--- src/rtl/mult_div_unit.sv ---
// Iterative signed multiply/divide unit (shift-add MULT, restoring DIV) producing HI/LO.
// Optional macro DIVZERO_EXCP_EN: divide by zero skips iteration and pulses div_zero with done.

module mult_div_unit #(
  parameter int WIDTH = 32
) (
  input  logic             clk,
  input  logic             reset,
  input  logic             mult_start,
  input  logic             div_start,
  input  logic [WIDTH-1:0] op_a,
  input  logic [WIDTH-1:0] op_b,
  output logic [WIDTH-1:0] hi,
  output logic [WIDTH-1:0] lo,
  output logic             busy,
  output logic             done,
  output logic             div_zero
);

  typedef enum logic [2:0] {IDLE, MULT, DIV, FIX, DONE} state_t;

  localparam logic [WIDTH-1:0] LAST = WIDTH'(WIDTH - 1);
  localparam logic [WIDTH-1:0] ONE  = WIDTH'(1);

  state_t             r_state;
  state_t             w_next;
  logic [2*WIDTH-1:0] r_acc;
  logic [WIDTH-1:0]   r_mag;
  logic [WIDTH-1:0]   r_count;
  logic [WIDTH-1:0]   r_hi;
  logic [WIDTH-1:0]   r_lo;
  logic               r_isDiv;
  logic               r_signA;
  logic               r_signB;
  logic               r_bZero;

  logic [WIDTH-1:0]   w_absA;
  logic [WIDTH-1:0]   w_absB;
  logic               w_opBZero;
  logic [WIDTH:0]     w_sum;
  logic [WIDTH:0]     w_shift;
  logic [WIDTH:0]     w_diff;
  logic [2*WIDTH-1:0] w_prodRes;
  logic [WIDTH-1:0]   w_quoRes;
  logic [WIDTH-1:0]   w_remRes;

  assign w_absA    = op_a[WIDTH-1] ? -op_a : op_a;
  assign w_absB    = op_b[WIDTH-1] ? -op_b : op_b;
  assign w_opBZero = (op_b == '0);

  // r_acc holds {partial product, multiplier} for MULT and {remainder, dividend/quotient} for DIV
  assign w_sum   = {1'b0, r_acc[2*WIDTH-1:WIDTH]} + (r_acc[0] ? {1'b0, r_mag} : '0);
  assign w_shift = {r_acc[2*WIDTH-1:WIDTH], r_acc[WIDTH-1]};
  assign w_diff  = w_shift - {1'b0, r_mag};

  // A zero divisor forces an all-ones quotient; the remainder naturally equals op_a
  assign w_prodRes = (r_signA ^ r_signB) ? -r_acc : r_acc;
  assign w_quoRes  = r_bZero ? '1 :
                     ((r_signA ^ r_signB) ? -r_acc[WIDTH-1:0] : r_acc[WIDTH-1:0]);
  assign w_remRes  = r_signA ? -r_acc[2*WIDTH-1:WIDTH] : r_acc[2*WIDTH-1:WIDTH];

  always_ff @(posedge clk or negedge reset) begin
    if (!reset) r_state <= IDLE;
    else        r_state <= w_next;
  end

  always_comb begin
    w_next = r_state;
    busy   = 1'b0;
    done   = 1'b0;
    case (r_state)
      IDLE: begin
        if (mult_start) begin
          w_next = MULT;
        end else if (div_start) begin
`ifdef DIVZERO_EXCP_EN
          if (w_opBZero) w_next = DONE;
          else           w_next = DIV;
`else
          w_next = DIV;
`endif
        end
      end
      MULT: begin
        busy = 1'b1;
        if (r_count == LAST) w_next = FIX;
      end
      DIV: begin
        busy = 1'b1;
        if (r_count == LAST) w_next = FIX;
      end
      FIX: begin
        busy   = 1'b1;
        w_next = DONE;
      end
      DONE: begin
        done   = 1'b1;
        w_next = IDLE;
      end
      default: w_next = IDLE;
    endcase
  end

  always_ff @(posedge clk or negedge reset) begin
    if (!reset) begin
      r_acc   <= '0;
      r_mag   <= '0;
      r_count <= '0;
      r_hi    <= '0;
      r_lo    <= '0;
      r_isDiv <= 1'b0;
      r_signA <= 1'b0;
      r_signB <= 1'b0;
      r_bZero <= 1'b0;
    end else begin
      case (r_state)
        IDLE: begin
          if (mult_start || div_start) begin
            r_isDiv <= ~mult_start;
            r_signA <= op_a[WIDTH-1];
            r_signB <= op_b[WIDTH-1];
            r_bZero <= w_opBZero;
            r_count <= '0;
            if (mult_start) begin
              r_acc <= {{WIDTH{1'b0}}, w_absB};
              r_mag <= w_absA;
            end else begin
              r_acc <= {{WIDTH{1'b0}}, w_absA};
              r_mag <= w_absB;
            end
          end
        end
        MULT: begin
          r_acc   <= {w_sum, r_acc[WIDTH-1:1]};
          r_count <= r_count + ONE;
        end
        DIV: begin
          // No borrow out of the trial subtraction means the divisor fits
          if (!w_diff[WIDTH]) r_acc <= {w_diff[WIDTH-1:0], r_acc[WIDTH-2:0], 1'b1};
          else                r_acc <= {w_shift[WIDTH-1:0], r_acc[WIDTH-2:0], 1'b0};
          r_count <= r_count + ONE;
        end
        FIX: begin
          if (r_isDiv) begin
            r_hi <= w_remRes;
            r_lo <= w_quoRes;
          end else begin
            r_hi <= w_prodRes[2*WIDTH-1:WIDTH];
            r_lo <= w_prodRes[WIDTH-1:0];
          end
        end
        default: ;
      endcase
    end
  end

`ifdef DIVZERO_EXCP_EN
  logic r_dz;

  always_ff @(posedge clk or negedge reset) begin
    if (!reset)                r_dz <= 1'b0;
    else if (r_state == IDLE)  r_dz <= ~mult_start & div_start & w_opBZero;
  end

  assign div_zero = r_dz & (r_state == DONE);
`else
  assign div_zero = 1'b0;
`endif

  assign hi = r_hi;
  assign lo = r_lo;

endmodule

--- config.mk ---
export PLATFORM = asap7
export DESIGN_NAME = mult_div_unit
export DESIGN_NICKNAME = d
export VERILOG_FILES = /design/src/rtl/mult_div_unit.sv
export SDC_FILE = /design/constraint.sdc
export NUM_CORES = 1
export LEC_CHECK = 0
export BUFFER_PORTS_ARGS = -buffer_cell BUFx4_ASAP7_75t_R
export CORE_ASPECT_RATIO = 1.75
export CORE_MARGIN = 0.75
export CORE_UTILIZATION = 30
export CORNER = BC
export DETAILED_ROUTE_END_ITERATION = 10
export SYNTH_ARGS = -nofsm -noshare
export SYNTH_HDL_FRONTEND = slang
export SYNTH_SLANG_ARGS = --single-unit
--- constraint.sdc ---
# times in ps, capacitances in fF
create_clock -name clk -period 490 [get_ports clk]
set_input_delay 0 -clock clk [delete_from_list [all_inputs] [get_ports clk]]
set_output_delay 0 -clock clk [all_outputs]
set_load 2 [all_outputs]
==> impl_results.md, run 1 <==
* M3 Usage GRT at 23.5%
* Fraction of layout cells with a size suffix above 1 at a little under half
* Worst relative slew slack at roughly a third
* CP Buf/Inv Count at 2
* Initial DRC count at 508
* Switch share at ~44%
* Largest delay share family, worst path: compound AO/OA/AOI/OAI gates
* Status: complete, no violations
* Critical Path Most Common Cell: AND3x1
* Fmax at around 2300 MHz
* Layout area overhead at 15.6%
* Worst-path maximum fanout at 15
* Final Hold Fails at 0
* Final instance area at about 320 µm²
* Seq/Total Area, Yosys at 27.2%
* FFs w/ async S/R, synth at 100%
* H-Tree Level Count at 4
* Clock buffer depth at 2
* Hold crit path type: primary input to flop
* Final HPWL from detailed placement at a little under 7 mm
* Die W at between 20 and 25 µm
* First-pass GRT wire length at approximately 12 mm
* Min Tclk post-route at roughly 430 ps
* Tot GR Track Use at about a tenth
* Worst vdd ir at 8.56 mV
* Crit end category: flop
* M2 Track Usage GR at around 18%
* Global routing's busiest layer: M3
* Initial Util at a little under a third
* Die area at approximately 1000 µm²
* Number of port buffers at roughly 130
* FF+latch area at 75.4 µm²
* Pre-CTS worst setup slack at 76.4 ps
* Inserted Diodes at 0
* CTS tree: built
* Vias at between 20,000 and 25,000
* Final Slew Violations at 0
* Setup TNS at 0 ps
* Fill cells at about 4,300
* Clock Power Share at slightly below 9%
* Post-route ant nets at 0
* Clock transition at path regs at approximately 14 ps
* Top post-synthesis cells by area: DFFASRHQNx1, XNOR2x2, AO21x1
* Synth Register Bits at 199
* Gpl congestion at ~0.64
* Largest net degree at the start of global routing at 78
* Max-Cap Viols at 0
* NetSw at roughly 3300 µW
* Critical-path top delay cell: DFFASRHQNx1
* Worst-margin pin slew at between 200 and 250 ps
* Internal at ~4200 µW
* Final wirelength at 8.49 mm
* Pwr dens at around 23,000 nW/µm²
* Synthesized area at between 200 and 300 µm²
* CP Cell Sequence: INVx1 > AO22x1 > AO31x2 > OA221x2 > AO221x1 > AND3x1 > OR4x1 > NOR3x1 > BUFx6f > AND3x1 > XNOR2x2 > AO21x1
* Combinational Power Share at about 73%
* Avg Cell Area, Syn at between 0.1 and 0.15 µm²
* Post-placement cell area at 301 µm²
* Remaining Overflow, GRT at 0
* Worst skew pair latency at between 60 and 70 ps
* Setup ws final at between 60 and 70 ps
* Final period util at a little under 90%
* LEAKAGE at around 0.19 µW
* Seq pwr share at about 19%
* Top Ports at between 100 and 150
* CP max stage delay at between 70 and 80 ps
* Chip height at 41.8 µm
* Clock root cell: BUFx8
* Post-synth cell types at 48
* Footprint of the multi-input gates at around 180 µm²
* Post-CTS Setup Bufs at 0
* CP Launch Type: flop
* Setup Skew at ~11 ps
* TritonCTS buffer count at 17
* Yosys top cell area share at between 20% and 30%
* Drt pass-1 iters at 4
* Cell taking the most area after synthesis: DFFASRHQNx1
* Rows at ~150
* Non-Filler Instances at around 2,900
* M4 usage at between 1 and 1.5%
* CTS Sinks at roughly 200
* Critical Path AT at 478 ps
* RSZ-0062 raised after global routing: false
* Total power at roughly 7500 µW
* Setup CP Type: flop to flop
* Core area at approximately 900 µm²
* Placed insts at about 2,700
* Critical Path RT at roughly 540 ps
* Number of global-route vias before repair at 20,600
* Final layout net count at 2,611
* Hold bufs inserted after CTS at around 160
* Ys flop type: DFFASRHQNx1
* Synth Instances at about 2,100
* Synth warn at 1
* Vias per cell at 7.83
* WL per Instance at ~3 µm
* # DRC at 0
* Finish-stage setup viols at 0
[cells by family after synthesis]
kind of cell	count (synthesis)	share of synthesized area [%]
simple gates	679	22.5
other cells	2	0.0315
fa+ha+maj	36	1.75
flops	199	27.2
buf+inv	333	7.09
xor+xnor	274	15.8
compound gates	626	25.7
[registers in the layout (all words and copies together), names as in the netlist]
name and cells:
r_mag 32, r_isDiv 1, r_count 32, lo 32
r_acc 64, r_bZero 1, hi 32, r_signA 1
r_signB 1, r_state 3
[worst paths after layout]
path / from / to / slack (ps) / cells after the start
setup / recovery: r_acc[56] / r_acc[44] / 61 / 12
hold / removal: op_b[30] / r_mag[30] / 2 / 6
setup reg to reg: r_acc[56] / r_acc[44] / 61 / 12
hold reg to reg: lo[22] / lo[22] / 39 / 1
max in group asynchronous: reset / r_acc[55] / 402 / 7
min in group asynchronous: reset / lo[31] / 9 / 6
[area by class of cell]
| cell class | instances | share of cell area [%] |
|---|---|---|
| clock buffers | 18 | 1.67 |
| clock inverters | 14 | 1.03 |
| inverters | 164 | 2.23 |
| multi-input cells | 1615 | 56.9 |
| flip-flops and latches | 199 | 23.5 |
| well taps | 296 | 2.69 |
| tie cells | 200 | 2.72 |
| repair buffers | 344 | 9.31 |
[synthesized netlist by cell type, types with 46 or more instances]
cell type / number
XNOR2x2: 213
AND3x1: 83
NAND2x1: 90
AND2x2: 201
AO21x1: 210
OA21x2: 106
OR2x2: 46
BUFx2: 164
INVx1: 164
NOR2x1: 76
OR3x1: 65
DFFASRHQNx1: 199
OA211x2: 64
XOR2x2: 60
[worst min-delay path, stage by stage]
cell     delay, ps
BUFx2           10
BUFx4           16
BUFx2           14
XNOR2x2         18
OAI22x1          7
AO21x1          13
[metrics by stage]
stage / util (%) / hold WS [ps]
floorplan: - / -16.9
global placement: 32.8 / 28.1
detailed placement: 32.8 / 28.2
CTS: 35.0 / 0.292
global route: 35.0 / 0.388
finish: 35.0 / 2.21
[placed cells by master, fill, tap and decap left out, types with 5 or more instances in the layout]
cell type,count
AOI211x1,6
AOI22x1,43
OA211x2,64
MAJx2,34
AND2x2,201
AO222x2,7
OA31x2,5
AND3x1,83
AO22x1,24
TIEHIx1,199
AO32x1,14
OR5x1,15
OA22x2,27
XNOR2x2,213
NOR3x1,10
OR4x1,25
BUFx16f,16
DFFASRHQNx1,199
BUFx2,164
OAI22x1,17
NAND2x1,89
AO221x1,28
NOR2x1,76
BUFx3,44
OR3x1,64
AOI21x1,31
AO21x1,210
OAI21x1,34
BUFx4,133
OA21x2,106
NAND3x1,5
AND5x1,18
AND4x1,40
OR2x2,46
XOR2x2,60
INVx1,164
[routing by layer]
metal / part of all wire, % / wire, µm / vias up
M7: 0 / 0 / -
M6: 0.035 / 3 / 0
M5: 7.5 / 636 / 4
M4: 6.1 / 521 / 238
M3: 57 / 4810 / 1316
M2: 30 / 2520 / 12700
M1: - / - / 8070
[power by group through the flow]
| stage | clock network [µW] | registers (µW) | logic [µW] |
|---|---|---|---|
| CTS | 661 | 1380 | 5420 |
| detailed placement | 0 | 1390 | 5320 |
| global route | 677 | 1400 | 5620 |
| floorplan | 0 | 1120 | 4770 |
| finish | 651 | 1380 | 5450 |
| global placement | 0 | 1380 | 5300 |
No activity file was read; power rests on OpenSTA's default activity.
==> run 2: changes to the inputs <==
- CAP_MARGIN: default -> 20
- CORE_UTILIZATION: 30 -> 60
- PLACE_DENSITY: default -> 0.81
==> run 2 against run 1 <==
Net effect: die area shrank 48%; worst hold slack gained 0.70 ps; first-iteration DRC count grew 15%; sequential power is essentially flat; clock skew shrank 2.9 ps; clock power shrank 3%; combinational power shrank 1%.
==> impl_results.md, run 2 (same netlist as run 1, synthesis figures left out) <==
* Final HPWL from detailed placement at 5.67 mm (-17%)
* Top Ports at 135 (unchanged)
* Post-route ant nets at 0 (unchanged)
* Vias at 22,700 (+1.8%)
* Crit end category: flop
* Clock Power Share at 8.6% (about the same)
* Vias per cell at 8.24 (+5.2%)
* Status: complete, no violations
* Clock root cell: BUFx8
* Final Slew Violations at 0 (unchanged)
* Final Hold Fails at 0 (unchanged)
* WL per Instance at 2.75 µm (-7.8%)
* Max reg flops at 64 (unchanged)
* Final wirelength at 7.57 mm (-11%)
* Drt pass-1 iters at 4 (unchanged)
* Pwr dens at 23,200 nW/µm² (-0.34%)
* Clock buffer depth at 2 (unchanged)
* Final layout net count at 2,603 (-0.31%)
* RSZ-0062 raised after global routing: false
* Final period util at 87.1% (-0.50 points)
* Rows at 105 (-29%)
* Largest net degree at the start of global routing at 88 (+13%)
* Gpl congestion at 0.684 (+6.9%)
* Clock transition at path regs at 12 ps (-2 ps)
* Number of global-route vias before repair at 20,800 (+0.93%)
* Inserted Diodes at 0 (unchanged)
* Internal at 4170 µW (-0.49%)
* Min Tclk post-route at 427 ps (-2.44 ps)
* Setup ws final at 63.4 ps (+2.44 ps)
* Initial Util at 60.3% (+30 points)
* NetSw at 3200 µW (-2.8%)
* Layout area overhead at 14.3%
* Fill cells at 2,252 (-48%)
* CTS tree: built
* Fmax at 2340 MHz (+0.57%)
* Number of port buffers at 133 (unchanged)
* Hold crit path type: primary input to flop
* Chip height at 30.0 µm (-28%)
* Pre-CTS worst setup slack at 76.7 ps (+0.281 ps)
* Die W at 17.8 µm (-27%)
* Setup TNS at 0 ps (unchanged)
* Setup Skew at 7.71 ps (-2.94 ps)
* Worst-path maximum fanout at 15 (unchanged)
* Remaining Overflow, GRT at 0 (unchanged)
* Footprint of the multi-input gates at 183 µm² (unchanged)
* TritonCTS buffer count at 17 (unchanged)
* Setup CP Type: flop to flop
* CP Launch Type: flop
* Worst vdd ir at 8.21 mV (-4.0%)
* First-pass GRT wire length at 11.3 mm (-8.3%)
* CTS Sinks at 199 (unchanged)
* Most frequent cells in the layout: XNOR2x2, AO21x1, AND2x2, DFFASRHQNx1, TIEHIx1
* Initial DRC count at 584 (+15%)
* Worst relative slew slack at 23.0% (-9.2 points)
* Switch share at 43.4% (-0.58 points)
* Die area at 532 µm² (-48%)
* Fraction of layout cells with a size suffix above 1 at 45.0% (-0.17 points)
* Max-Cap Viols at 0 (unchanged)
* FF+latch area at 75.4 µm² (unchanged)
* Finish-stage setup viols at 0 (unchanged)
* LEAKAGE at 0.192 µW (-0.32%)
* # DRC at 0 (unchanged)
* Worst-margin pin slew at 246 ps (+29.3 ps)
* H-Tree Level Count at 4 (unchanged)
* Most common cell after layout, fill and taps aside: XNOR2x2
* Critical Path AT at 471 ps (-7 ps)
* Worst skew pair latency at 64 ps (-3 ps)
* Combinational Power Share at 72.8% (about the same)
* Critical Path RT at 534 ps (-5 ps)
* Tot GR Track Use at 16.9% (+7.0 points)
* Seq pwr share at 18.6% (about the same)
* Core area at 461 µm² (-50%)
* Biggest register: r_acc
[run 2: cell types whose count changed in the layout (fill, tap and decap cells not counted)]
cell and change:
BUFx2 +2, BUFx3 -8, CKINVDCx11 -1, CKINVDCx6p67 -3, CKINVDCx8 +2, INVx3 -1
INVx4 -1, INVx5 +2
[run 2: final timing paths]
kind                           from   endpoint  slack, ps  cells after the start
max                        r_mag[0]  r_acc[52]         63                     14
min                        op_a[11]  r_mag[11]          3                      6
max reg2reg                r_mag[0]  r_acc[52]         63                     14
min reg2reg                  lo[13]     lo[13]         39                      1
max in group asynchronous     reset  r_acc[36]        420                      6
min in group asynchronous     reset   r_mag[4]          5                      6
[run 2: cell type report]
| class | count | share of cell area [%] |
|---|---|---|
| timing repair buffer | 336 | 9.20 |
| clock buffer | 20 | 1.74 |
| tap | 210 | 1.93 |
| sequential | 199 | 23.8 |
| multi-input combinational | 1615 | 57.5 |
| clock inverter | 12 | 0.804 |
| tie | 200 | 2.76 |
| inverter | 164 | 2.26 |
[run 2: routing by layer]
metal  vias to the layer above  wire length [µm]  GRT usage [%]  part of all wire, %
M1                        8056                 -              -                    -
M2                       12400              2050           31.2                   27
M3                        1914              4180           39.4                   55
M4                         301               752           2.65                  9.9
M5                           4               563           8.27                  7.4
M6                           4                 0              0                    0
M7                           -                23          0.448                 0.30
[run 2: repair_timing]
action	4_1_cts	5_1_grt
hold endpoints to repair	149	0
hold buffers	164	0
setup buffers	0	0
endpoints found under the setup margin	0	0
[run 2: per-stage QoR]
stage               hold WS, ps  cell area (µm²)  cells  util (%)  power [µW]
floorplan                 -16.9              287   2347         -        5890
global placement           28.2              297   2560      64.5        6530
detailed placement         28.1              297   2560      64.5        6570
CTS                       0.325              317   2756      68.9        7290
global route              0.683              317   2756      68.9        7540
finish                     2.91              317   2756      68.9        7370
[run 2: power groups by stage]
stage	Clock [µW]	Combinational, µW	Sequential [µW]
5_1_grt	655	5510	1380
2_1_floorplan	0	4770	1120
4_1_cts	635	5300	1360
3_5_place_dp	0	5200	1370
6_report	634	5370	1370
3_3_place_gp	0	5160	1370
[run 2: worst max-delay path: stages, from the launching register on]
cell and delay (ps):
DFFASRHQNx1 60, INVx1 17, AND2x2 20, FAx1 24
MAJx2 24, OA211x2 21, OA211x2 24, AO211x2 30
AO21x1 20, AND4x1 35, NOR3x1 40, BUFx6f 29
AND2x2 22, XNOR2x2 20, AO21x1 13
==> run 3: changes to the inputs <==
- CAP_MARGIN: 20 -> default
- CORE_UTILIZATION: 60 -> 45
- PLACE_DENSITY: 0.81 -> default
- RECOVER_POWER: default -> 100
==> run 3 against run 2 <==
Net effect: the run now ends with max-slew violations unresolved; core utilization is 17 points lower; sequential power barely moved; cell area increased by 0.66%; sequential share of layout area down 0.16 points; critical path type unchanged; setup slack better by 4.5 ps; clock-buffer cell count unchanged; critical path depth is 1 lower; wire length grew 8.7%; largest power group unchanged; worst hold slack improved by 2.0 ps; first-iteration DRC count is 5.8% higher; highest routed layer unchanged; non-clock buffer count increased by 20.
==> impl_results.md, run 3 (same netlist as run 1, synthesis figures left out) <==
* Tot GR Track Use at 14.1% (-2.8 points)
* WL M2 at 2.60 mm (+27%)
* Hold crit path type: primary input to flop
* Gpl congestion at 0.624 (-8.8%)
* Fill cells at 3,233 (+44%)
* Clock transition at path regs at 12 ps (about the same)
* Max-Cap Viols at 0 (unchanged)
* Crit end category: flop
* RSZ-0062 raised after global routing: false
* LEAKAGE at 0.193 µW (+0.33%)
* Post-route ant nets at 0 (unchanged)
* Critical Path Most Common Cell: AO21x1
* Pwr dens at 23,400 nW/µm² (+0.64%)
* Core area at 612 µm² (+33%)
* CTS tree: built
* Critical Path AT at 469 ps (-2 ps)
* Vias per cell at 7.99 (-3.1%)
* Final layout net count at 2,623 (+0.77%)
* CP Launch Type: flop
* Critical-path top delay cell: DFFASRHQNx1
* CP Buf/Inv Count at 1 (-1)
* M4 WL at 476 µm (-37%)
* Most common cell after layout, fill and taps aside: XNOR2x2
* Biggest register: r_acc
* Die W at 20.3 µm (+14%)
* Initial Util at 45.4% (-15 points)
* Rows at 121 (+15%)
* Worst-path maximum fanout at 9 (-6)
* Layout area overhead at 15.0%
* Die area at 697 µm² (+31%)
* Fraction of layout cells with a size suffix above 1 at 45.3% (+0.33 points)
* Critical Path RT at 537 ps (+2 ps)
* Number of port buffers at 133 (unchanged)
* Worst vdd ir at 6.44 mV (-22%)
* Max reg flops at 64 (unchanged)
* CP Cell Sequence: INVx1 > FAx1 > AO221x1 > OA22x2 > AO221x1 > OR5x1 > NAND3x1 > AO21x1 > AO21x1 > AO21x1 > XOR2x2 > AO32x1 > OA21x2
* Setup CP Type: flop to flop
* M3 wire len at 4.69 mm (+12%)
* TritonCTS buffer count at 17 (unchanged)
* Largest delay share family, worst path: compound AO/OA/AOI/OAI gates
* Worst-margin pin slew at 347 ps (+100 ps)
* Drt pass-1 iters at 4 (unchanged)
* Post-CTS Setup Bufs at 0 (unchanged)
* Final period util at 86.2% (-0.91 points)
* Final HPWL from detailed placement at 6.33 mm (+12%)
* Clock root cell: BUFx8
* H-Tree Level Count at 4 (unchanged)
* Inserted Diodes at 0 (unchanged)
* Post-placement cell area at 299 µm² (+0.61%)
* Top Ports at 135 (unchanged)
* Min Tclk post-route at 422 ps (-4.45 ps)
* Clock buffer depth at 2 (unchanged)
* CTS Sinks at 199 (unchanged)
* Most frequent cells in the layout: XNOR2x2, AO21x1, AND2x2, DFFASRHQNx1, TIEHIx1
* Largest net degree at the start of global routing at 75 (-15%)
* Initial DRC count at 618 (+5.8%)
* Worst relative slew slack at -8.40% (-31 points)
* Fmax at 2370 MHz (+1.1%)
* Final Slew Violations at 60 (+60)
* Setup TNS at 0 ps (unchanged)
* Violated checks: max-slew violations
* Final Hold Fails at 0 (unchanged)
* Number of global-route vias before repair at 20,400 (-2.0%)
* Final wirelength at 8.23 mm (+8.7%)
* Chip height at 34.4 µm (+15%)
* Finish-stage setup viols at 0 (unchanged)
* Worst skew pair latency at 67 ps (+3 ps)
* Status: complete, but fails checks
* Setup Skew at 7.99 ps (+0.281 ps)
* WL per Instance at 2.93 µm (+6.7%)
* Remaining Overflow, GRT at 0 (unchanged)
* CP max stage delay at 65 ps (+5 ps)
* # DRC at 0 (unchanged)
* First-pass GRT wire length at 12.0 mm (+6.2%)
* Vias at 22,400 (-1.3%)
* Final instance area at 320 µm² (+0.66%)
## run 3: cell types whose count changed in the layout (fill, tap and decap cells not counted), sizes merged
cell and delta:
BUF +20, CKINVDC -1
## run 3: path summary, 6_finish.rpt
| check | slack, ps | end | start | cells after the start |
|---|---|---|---|---|
| worst max-delay path | 68 | r_acc[57] | r_acc[33] | 13 |
| max in group asynchronous | 339 | r_mag[5] | reset | 7 |
| worst max register to register | 68 | r_acc[57] | r_acc[33] | 13 |
| worst min-delay path | 5 | r_mag[9] | op_a[9] | 6 |
| worst min register to register | 38 | lo[31] | lo[31] | 1 |
| min in group asynchronous | 18 | r_mag[22] | reset | 6 |
## run 3: tightest hold or removal path: cells and delay by family
family	cells	cell delay [ps]
buf+inv	3	42
compound gates	2	16
xor+xnor	1	21
## run 3: cell type report
type	instances	area, µm²	share of cell area [%]
tie cells	200	8.75	2.74
multi-input cells	1615	183	57.2
well taps	242	7.06	2.21
repair buffers	356	30.4	9.53
clock buffers	20	5.79	1.81
inverters	164	7.17	2.24
flip-flops and latches	199	75.4	23.6
clock inverters	11	2.25	0.703
## run 3: per-stage QoR
| step | utilization, % | hold slack [ps] | setup slack, ps | power [µW] | cells |
|---|---|---|---|---|---|
| 2_1_floorplan | - | -16.9 | 25.2 | 5890 | 2347 |
| 3_3_place_gp | 48.9 | 27.1 | 81.1 | 6660 | 2602 |
| 3_5_place_dp | 48.9 | 27.1 | 79.0 | 6680 | 2602 |
| 4_1_cts | 52.3 | 0.453 | 70.2 | 7420 | 2807 |
| 5_1_grt | 52.2 | 3.04 | 60.1 | 7670 | 2807 |
| 6_report | 52.2 | 4.87 | 67.8 | 7470 | 2807 |
## run 3: layer usage
layer | vias to the layer above | part of all wire (%) | GRT usage [%]
M6 | 2 | 0 | 0
M4 | 213 | 5.8 | 1.85
M2 | 12800 | 32 | 26.8
M5 | 2 | 5.5 | 5.69
M1 | 8093 | - | -
M7 | - | 0.12 | 0.158
M3 | 1280 | 57 | 33.5
## run 3: where the power goes
part | internal (µW) | switching (µW)
sequential | 958 | 418
combinational | 2900 | 2540
clock | 358 | 289
total | 4220 | 3250
## run 3: what timing repair did
| action | in CTS | in global routing |
|---|---|---|
| endpoints found under the hold margin | 131 | 0 |
| hold buffers | 174 | 0 |
| endpoints found under the setup margin | 0 | 0 |
